[src/rtl/hamming_pkg.sv]
// ============================================================================
// hamming_pkg : shared widths and sequencer state encoding for the receive path
// Revision    : 1.0 - initial release
// ============================================================================
`default_nettype none

package hamming_pkg;
  localparam int MSG_W = 16;
  localparam int SEL_W = 4;

  typedef enum logic [1:0] {
    IDLE    = 2'd0,
    COLLECT = 2'd1,
    FULL    = 2'd2
  } state_t;
endpackage

`default_nettype wire

[src/rtl/demux_frame_sequencer.sv]
// ============================================================================
// demux_frame_sequencer : serial-to-codeword sequencer driving the 1:16 demux
// Revision              : 1.0 - initial release
// ============================================================================
`default_nettype none

module demux_frame_sequencer
  import hamming_pkg::*;
#(
  parameter int FRAME_LEN = 16
) (
  input  logic             clk,
  input  logic             rst,
  input  logic             din,
  input  logic             din_valid,
  input  logic             sof,
  output logic             din_ready,
  output logic [SEL_W-1:0] A,
  output logic             dout,
  output logic             dout_en,
  output logic [MSG_W-1:0] frame,
  output logic             frame_valid,
  input  logic             frame_ready,
  output logic             sync_err
);

  localparam logic [SEL_W-1:0] C_LAST = SEL_W'(FRAME_LEN - 1);

  state_t           r_state;
  state_t           w_next;
  logic [SEL_W-1:0] r_cnt;
  logic [MSG_W-1:0] r_frame;
  logic             r_sync_err;
  logic             w_accept;
  logic [MSG_W-1:0] w_bit;

  always_ff @(posedge clk) begin
    if (rst) r_state <= IDLE;
    else     r_state <= w_next;
  end

  always_comb begin
    w_next = r_state;
    case (r_state)
      IDLE:    if (w_accept && sof) w_next = COLLECT;
      COLLECT: if (w_accept && !sof && r_cnt == C_LAST) w_next = FULL;
      FULL:    if (frame_ready) w_next = IDLE;
      default: w_next = IDLE;
    endcase
  end

  // Reset gates every handshake output so nothing is steered while rst is high.
  always_comb begin
    din_ready   = !rst && (r_state != FULL);
    w_accept    = din_valid && din_ready;
    dout        = din;
    dout_en     = w_accept && ((r_state == COLLECT) || sof);
    frame_valid = !rst && (r_state == FULL);
    if (rst || r_state == IDLE || (r_state == COLLECT && sof)) A = '0;
    else                                                        A = r_cnt;
  end

  assign w_bit    = MSG_W'(1) << r_cnt;
  assign frame    = r_frame;
  assign sync_err = r_sync_err;

  // Counter saturates at the last position; the FSM leaves COLLECT there.
  always_ff @(posedge clk) begin
    if (rst) begin
      r_cnt      <= '0;
      r_frame    <= '0;
      r_sync_err <= 1'b0;
    end else begin
      r_sync_err <= 1'b0;
      if (w_accept) begin
        if (sof) begin
          r_frame    <= {{(MSG_W-1){1'b0}}, din};
          r_cnt      <= SEL_W'(1);
          r_sync_err <= (r_state == COLLECT);
        end else if (r_state == COLLECT) begin
          r_frame <= (r_frame & ~w_bit) | (din ? w_bit : '0);
          if (r_cnt != C_LAST) r_cnt <= r_cnt + SEL_W'(1);
        end
      end
    end
  end

endmodule

`default_nettype wire
[config.mk]
export PLATFORM = ihp-sg13g2
export DESIGN_NAME = demux_frame_sequencer
export DESIGN_NICKNAME = d
export VERILOG_FILES = /design/src/rtl/hamming_pkg.sv /design/src/rtl/demux_frame_sequencer.sv
export SDC_FILE = /design/constraint.sdc
export NUM_CORES = 1
export LEC_CHECK = 0
export ABC_AREA = 1
export CAP_MARGIN = 40
export CORE_MARGIN = 25
export CORE_UTILIZATION = 45
export CTS_BUF_LIST = sg13g2_buf_16
export DETAILED_ROUTE_END_ITERATION = 8
export DONT_BUFFER_PORTS = 1
export GPL_ROUTABILITY_DRIVEN = 1
export PLACE_DENSITY_LB_ADDON = 0.2
export SYNTH_ARGS = -nofsm -noshare
export SYNTH_HDL_FRONTEND = slang
export SYNTH_SLANG_ARGS = --single-unit
[constraint.sdc]
create_clock -name clk -period 1.3 [get_ports clk]
set_clock_uncertainty 0.15 [all_clocks]
set_input_delay 0.39 -clock clk [delete_from_list [all_inputs] [get_ports clk]]
set_output_delay 0.39 -clock clk [all_outputs]
set_load 0.02 [all_outputs]
**Word-level counts from Yosys, hierarchy flattened**

Cells that the tools add are included.
W data, S select, Z words.

- Register bits after elaboration: 23

- Add/subtract/negate cells: 1
- Eq/ne operators: 8
- Shifts and indexed selects: 1
- Mux-type cells: 11
- Bitwise operators: 5
- Reductions and logical operators: 20

Operators by type and width:

| cell | number |
|---|---|
| $mux W16 | 3 |
| $and A16 B16 Y16 | 1 |
| $mux W4 | 4 |
| $not A16 Y16 | 1 |
| $or A16 B16 Y16 | 1 |
| $shl A1 B4 Y16 const A | 1 |
| $logic_and A1 B1 Y1 | 8 |
| $ne A2 B2 Y1 const B | 4 |
| $mux W2 | 3 |
| $pmux W2 S3 | 1 |
| $reduce_and A3 Y1 | 2 |
| $add A4 B1 Y4 const B | 1 |
| $eq A4 B4 Y1 const B | 1 |
| $ne A4 B4 Y1 const B | 1 |
| $reduce_bool A2 Y1 | 2 |
| $logic_or A1 B1 Y1 | 3 |
| $reduce_or A3 Y1 | 1 |
| $eq A2 B1 Y1 const B | 1 |
| $eq A2 B2 Y1 const B | 1 |
| $logic_not A1 Y1 | 2 |
| $logic_not A2 Y1 | 1 |
| $not A1 Y1 | 2 |
| $reduce_and A2 Y1 | 1 |

**Longest topological paths before layout**

Gate-level depths: netlist (run 1).

- Depth after elaboration: 7
- Depth in mapped cells: 8

**Least setup slack after synthesis (run 1)**

No wires, ideal clock.

- Path type: input-to-output
- Start: input port rst
- End: output port dout_en
- Data arrival time: 0.885 ns
- Data required time: 0.760 ns
- Slack: -0.125 ns
- Stages on the path: 4
- Cells stage by stage: inv_4 nand4_1 nand2_2 buf_8

- Cells in the longest elaborated chain, start to end: 4

Ends and longest elaborated chain:

| item | RTL line | text |
|---|---|---|
| start: declaration | demux_frame_sequencer.sv:13 | `input logic rst,` |
| $logic_not A1 Y1 | demux_frame_sequencer.sv:54 | `din_ready = !rst && (r_state != FULL);` |
| $logic_and A1 B1 Y1 | demux_frame_sequencer.sv:54 |  |
| $logic_and A1 B1 Y1 | demux_frame_sequencer.sv:55 | `w_accept = din_valid && din_ready;` |
| $logic_and A1 B1 Y1 | demux_frame_sequencer.sv:57 | `dout_en = w_accept && ((r_state == COLLECT) \|\| sof);` |
| end: declaration | demux_frame_sequencer.sv:20 | `output logic dout_en,` |

No other way between the ends.

**Worst setup path after layout (run 1)**

- Start: register r_state[1]
- End: output port dout_en

- Cells in the longest elaborated chain, start to end: 4
- Elaborated cells on any way between the ends: 6
- Those cells by class: 2 x eq/ne; 4 x reduce/logical

Ends and longest elaborated chain:

| item | RTL line | text |
|---|---|---|
| start: declaration | demux_frame_sequencer.sv:29 | `state_t r_state;` |
| start signal: assignment | demux_frame_sequencer.sv:39 | `else r_state <= w_next;` |
| $ne A2 B2 Y1 | demux_frame_sequencer.sv:54 |  |
| $logic_and A1 B1 Y1 | demux_frame_sequencer.sv:54 |  |
| $logic_and A1 B1 Y1 | demux_frame_sequencer.sv:55 |  |
| $logic_and A1 B1 Y1 * | demux_frame_sequencer.sv:57 |  |

Every way passes the cells marked *; elsewhere a longest branch is shown, timed or not.

==> flow_summary.yaml, run 1 <==
global_routing:
  grt_pass1_vias: 1277
  grt_max_degree: 15
  antenna_found_initial: 0
  overflow: 0
  grt_pass1_wl_um: 8128
  grt.total_usage: 0.04798
worst_hold_path:
  holdCritPathClass: "in2reg"
synth:
  synth_seq_cells: 23
  synthMuxAreaShare: 0
  synth_compound_area_frac: 0.1182
  synth-simple-area-share: 0.3482
  synth_comb_area_leader: "simple AND/OR/NAND/NOR gates"
  ys_warn_count: 1
  synthCells: 180
  synthXorXnorAreaFrac: 0
  yosysUniqueCellTypes: 23
  syn_area_sq_um: 2439
  yosysSeqAreaShare: 0.4621
  synth_area_per_cell_sq_um: 13.55
placement:
  dpl.hpwl_um: 3951
  finalWeightedCongestion: 0.4675
  placed_cells: 216
  io_buffers: 0
floorplan:
  rows: 19
  nWellTaps: 0
  die_area_sq_um: 15280
  start_util: 0.4654
  die_y_um: 123.6
  die_w_um: 123.6
  num_io_pins: 31
  core_area_sq_um: 5240
worst_setup_path:
  end_kind: "output pin"
  cp.arrival_ns: 0.82
  slowest_delay_ns: 0.20
  r2r_slack_ns: -0.02
  worstSetupPathType: "reg2out"
  critPathMostFrequentCell: "nand2_2"
  critPathMaxFanout: 8
  slowest_stage: "nand2_2"
  crit_required_ns: 0.76
  worstSetupStartpointType: "flip-flop"
  cp_cell_sequence: "buf_8, nand2_2, nand4_1, nand2_2"
timing:
  finalSetupViolCount: 7
  drv_fanout: 0
  max_freq_mhz: 734.8
  period_share: 1.047
  max_slew_margin: 0.9035
  rsz0062_at_grt: "true"
  hold_viol_final: 0
  slew_viol_final: 0
  finalSetupTns_ns: -0.1747
  tightestPinTransition_ns: 0.2421
  fin_crit_ns: 1.361
  layout_setup_ws_ns: -0.06099
layout:
  area_delta_synth_final_pct: 28.65
  n_antenna_cell: 0
  nets: 244
  final_cell_mix: "nor2_1 (35), buf_1 (28), tiehi (23), dfrbpq_1 (21), a21oi_1 (20)"
  fill_cells: 296
  final_layout_size_suffix_gt1_frac: 0.1224
  multiInputGateArea_sq_um: 1168
  layout_commonest_cell: "nor2_1"
  stdcell_count: 237
  regArea_sq_um: 1130
drt:
  via_per_inst: 5.726
  drc: 0
  first_pass_iters: 4
  detail-route-antenna-nets: 0
  finalWirelength_um: 5327
  drtIter0Drc: 50
  vias: 1357
  post_drt_wl_per_cell_um: 22.48
power_and_ir_drop:
  power_density_nw_per_um2: 585.5
  leakage_nw: 145.7
  vdd_drop_max_mv: 3.267
run_status:
  failed_checks: "setup timing"
  status: "complete, but fails checks"
clock_network:
  numCtsBuffers: 5
  cts_tree: "built"
  cts_root_buf: "buf_16"
  cts_buffer_depth: 2
  path_clk_slew_ns: 0.02
  ctsHoldBuffers: 0
  htreeDepth: 2
  cts.sinks: 23
  clk_latency_ns: 0.14
run:
  maxCapViolations: 0
[Yosys cell counts, drive strengths merged]
cell / number / share of area
a21oi: 21 / 0.078
nor3: 8 / 0.030
a22oi: 4 / 0.018
nand3b: 4 / 0.021
nand2: 21 / 0.065
inv: 17 / 0.043
tiehi: 1 / 0.0030
buf: 6 / 0.025
nor2b: 6 / 0.024
nand2b: 4 / 0.015
nor2: 40 / 0.12
nor4: 1 / 0.0045
dfrbpq: 23 / 0.46
nand3: 16 / 0.060
o21ai: 6 / 0.022
nand4: 2 / 0.0089
[metal layers]
layer | track usage | vias up | share of wire | wire length (um)
Metal1 | - | 708 | - | -
Metal2 | 0.1262 | 623 | 0.56 | 2969
Metal3 | 0.07205 | 26 | 0.41 | 2201
Metal4 | 0 | 0 | 0.029 | 156
Metal5 | 0 | - | 0 | 0
[worst max-delay path, delay by kind of cell (launching register included)]
kind / cells / cell delay [ns]
buffers and inverters: 1 / 0.08
DFF: 1 / 0.19
and+or+nand+nor: 3 / 0.41
[power breakdown]
part	switching, mW	internal, mW	total [mW]
clock network	0.222	0.562	0.784
logic	0.0513	0.0232	0.0744
registers	0.00755	0.970	0.978
[kinds of logic (layout without fill, tap and decap cells)]
logic type / after synthesis / in the layout
buffers and inverters: 23 / 58
AND/OR/NAND/NOR: 102 / 102
other: 1 / 23
flip-flops: 23 / 23
AO/OA/AOI/OAI: 31 / 31
[metrics by stage]
step                      power [mW]  setup slack [ns]  cell area (sq um)  hold WS, ns    util
after global placement         1.049          -0.03035               2742       0.1967  0.5232
after detailed placement       1.050          -0.05077               2742       0.2043  0.5232
final                          1.837          -0.06099               3137       0.1566  0.5987
after floorplan                1.039           -0.1089               2622       0.1741       -
after CTS                      1.843          -0.02392               3034       0.1530  0.5789
after global routing           1.894           -0.1306               3137       0.1531  0.5987
[sequential cells by signal, indices dropped and copies added (netlist names)]
name,flops
r_cnt,4
frame,16
r_state,2
sync_err,1
[cell type report]
cell class | instances | share of cell area
Clock buffer | 5 | 0.07230
Multi-Input combinational cell | 133 | 0.3725
Sequential cell | 23 | 0.3603
Timing Repair Buffer | 35 | 0.09832
Clock inverter | 1 | 0.001735
Tie cell | 23 | 0.05321
Inverter | 17 | 0.04164
[worst paths after layout]
check / start / endpoint / cells past startpoint
worst max-delay path: r_state[1]$_SDFFE_PP0P_ / dout_en / 4
worst max register to register: r_state[1]$_SDFFE_PP0P_ / frame[1]$_SDFFE_PP0P_ / 8
worst min-delay path: rst / frame[15]$_SDFFE_PP0P_ / 1
worst min register to register: frame[6]$_SDFFE_PP0P_ / frame[6]$_SDFFE_PP0P_ / 2
[repair_timing]
| action | 4_1_cts | 5_1_grt |
|---|---|---|
| pin swaps | 5 | 9 |
| setup endpoints to repair | 5 | 17 |
| setup buffers | 5 | 10 |
| resized for setup | 6 | 6 |
Power figures use the tool's default switching activity.
==> run 2, diff against run 1 <==
- CTS_BUF_LIST: sg13g2_buf_16 -> not set
==> run 2 against run 1 <==
Compared with the run above: the run still ends with setup timing unresolved; final cell count did not move; worst setup slack got worse by 0.058 ns; power fell by 26%; sequential power fell by 0.6%; die area did not move; combinational power rose by 4.7%; routed wire length rose by 1.1%; utilization fell by 2.1 points; non-clock buffer count did not move; via count fell by 1.2%; critical path type unchanged; largest power group unchanged; highest routed layer unchanged.
==> flow_summary.yaml, run 2 (synthesized netlist as in run 1, its figures left out) <==
drt:
  detail-route-antenna-nets: 0
  drc: 0
  via_per_inst: 5.658
  post_drt_wl_per_cell_um: 22.72
  finalWirelength_um: 5384
  drtIter0Drc: 142
  vias: 1341
  first_pass_iters: 4
clock_network:
  clk_latency_ns: 0.19
  cts_buffer_depth: 2
  htreeDepth: 2
  cts.sinks: 23
  cts_tree: "built"
  numCtsBuffers: 5
  path_clk_slew_ns: 0.05
  cts_root_buf: "buf_4"
worst_setup_path:
  crit_required_ns: 0.76
  rr_worst_depth: 8
  end_kind: "output pin"
  critPathMaxFanout: 8
  r2r_slack_ns: -0.03
  worstSetupStartpointType: "flip-flop"
  r2r-end: "r_cnt[2]$_SDFFE_PP0P_"
  worstSetupPathType: "reg2out"
  r2r-start: "r_state[1]$_SDFFE_PP0P_"
  cp.arrival_ns: 0.88
run_status:
  failed_checks: "setup timing"
  status: "complete, but fails checks"
timing:
  max_freq_mhz: 704.7
  layout_setup_ws_ns: -0.1190
  slew_viol_final: 0
  whs_ns: 0.09380
  drv_fanout: 0
  period_share: 1.092
  tightestPinTransition_ns: 0.2432
  fin_crit_ns: 1.419
  max_slew_margin: 0.9030
  finalSetupViolCount: 9
  rsz0062_at_grt: "true"
  hold_viol_final: 0
run:
  maxCapViolations: 0
power_and_ir_drop:
  power_density_nw_per_um2: 446.7
  leakage_nw: 147.2
  vdd_drop_max_mv: 2.836
layout:
  area_delta_synth_final_pct: 24.03
  n_antenna_cell: 0
  layout_commonest_cell: "nor2_1"
  final_layout_size_suffix_gt1_frac: 0.1477
  largest_register_ffs: 16
  final_cell_mix: "nor2_1 (34), buf_1 (25), tiehi (23), dfrbpq_1 (21), a21oi_1 (18)"
  stdcell_count: 237
  nets: 244
floorplan:
  start_util: 0.4654
  nWellTaps: 0
  die_y_um: 123.6
  die_area_sq_um: 15280
  rows: 19
  num_io_pins: 31
  die_w_um: 123.6
  core_area_sq_um: 5240
global_routing:
  grt_max_degree: 15
  grt_pass1_vias: 1272
  grt_pass1_wl_um: 8049
  overflow: 0
  antenna_found_initial: 0
  grt.total_usage: 0.04695
worst_hold_path:
  min_to: "frame[15]$_SDFFE_PP0P_"
  hold_depth: 1
  holdCritPathClass: "in2reg"
  hp-start: "rst"
placement:
  dpl.hpwl_um: 3951
  finalWeightedCongestion: 0.4675
  placed_cells: 216
  io_buffers: 0
[run 2: cell count changes in the layout (fill, tap and decap cells not counted), moves of 2 or more]
cell / before / now
buf_1: 28 / 25
buf_16: 5 / 0
a21oi_2: 1 / 3
a21oi_1: 20 / 18
buf_4: 5 / 11
[run 2: per-stage QoR]
step / cell area, sq um / TNS [ns] / utilization / power (mW) / worst slack [ns]
global placement: 2742 / -0.1671 / 0.5232 / 1.049 / -0.03035
detailed placement: 2742 / -0.4331 / 0.5232 / 1.050 / -0.05077
floorplan: 2622 / -0.1089 / - / 1.039 / -0.1089
CTS: 2878 / -0.4096 / 0.5492 / 1.355 / -0.09165
finish: 3025 / -0.5861 / 0.5772 / 1.351 / -0.1190
global route: 3025 / -2.173 / 0.5772 / 1.404 / -0.1968
[run 2: what timing repair did]
item,CTS,global route
setup buffers,5,10
endpoints found under the setup margin,6,18
pin swaps,5,6
hold buffers,0,0
resized for setup,5,12
[run 2: final cells by class]
type,count,area (sq um)
Clock inverter,1,5.443
Sequential cell,23,1130
Multi-Input combinational cell,133,1187
Fill cell,308,2215
Inverter,17,128.8
Timing Repair Buffer,35,333.9
Tie cell,23,166.9
Clock buffer,5,72.58
[run 2: worst max path at each step]
| stage | start | endpoint | slack (ns) | cells past startpoint |
|---|---|---|---|---|
| after floorplan | rst | dout_en | -0.11 | 4 |
| after global placement | rst | A[3] | -0.03 | 4 |
| after detailed placement | rst | A[0] | -0.05 | 4 |
| after CTS | r_state[1]$_SDFFE_PP0P_ | A[0] | -0.09 | 4 |
| after global routing | r_state[1]$_SDFFE_PP0P_ | dout_en | -0.20 | 4 |
| final | r_state[1]$_SDFFE_PP0P_ | dout_en | -0.12 | 4 |
[run 2: per-layer routing]
metal / wire length, um / GRT usage
Metal5: 0 / 0
Metal4: 188 / 0
Metal3: 2150 / 0.06770
Metal2: 3045 / 0.1271
[run 2: power by group]
part           switching, mW  total (mW)  internal, mW
combinational         0.0523      0.0779        0.0256
sequential           0.00758       0.972         0.965
clock                  0.157       0.301         0.144
total                  0.217        1.35          1.13
[run 2: critical path: stages, from the launching register on]
cell	delay [ns]
dfrbpq_2	0.20
buf_4	0.08
nand2_2	0.04
nand4_1	0.17
nand2_2	0.19
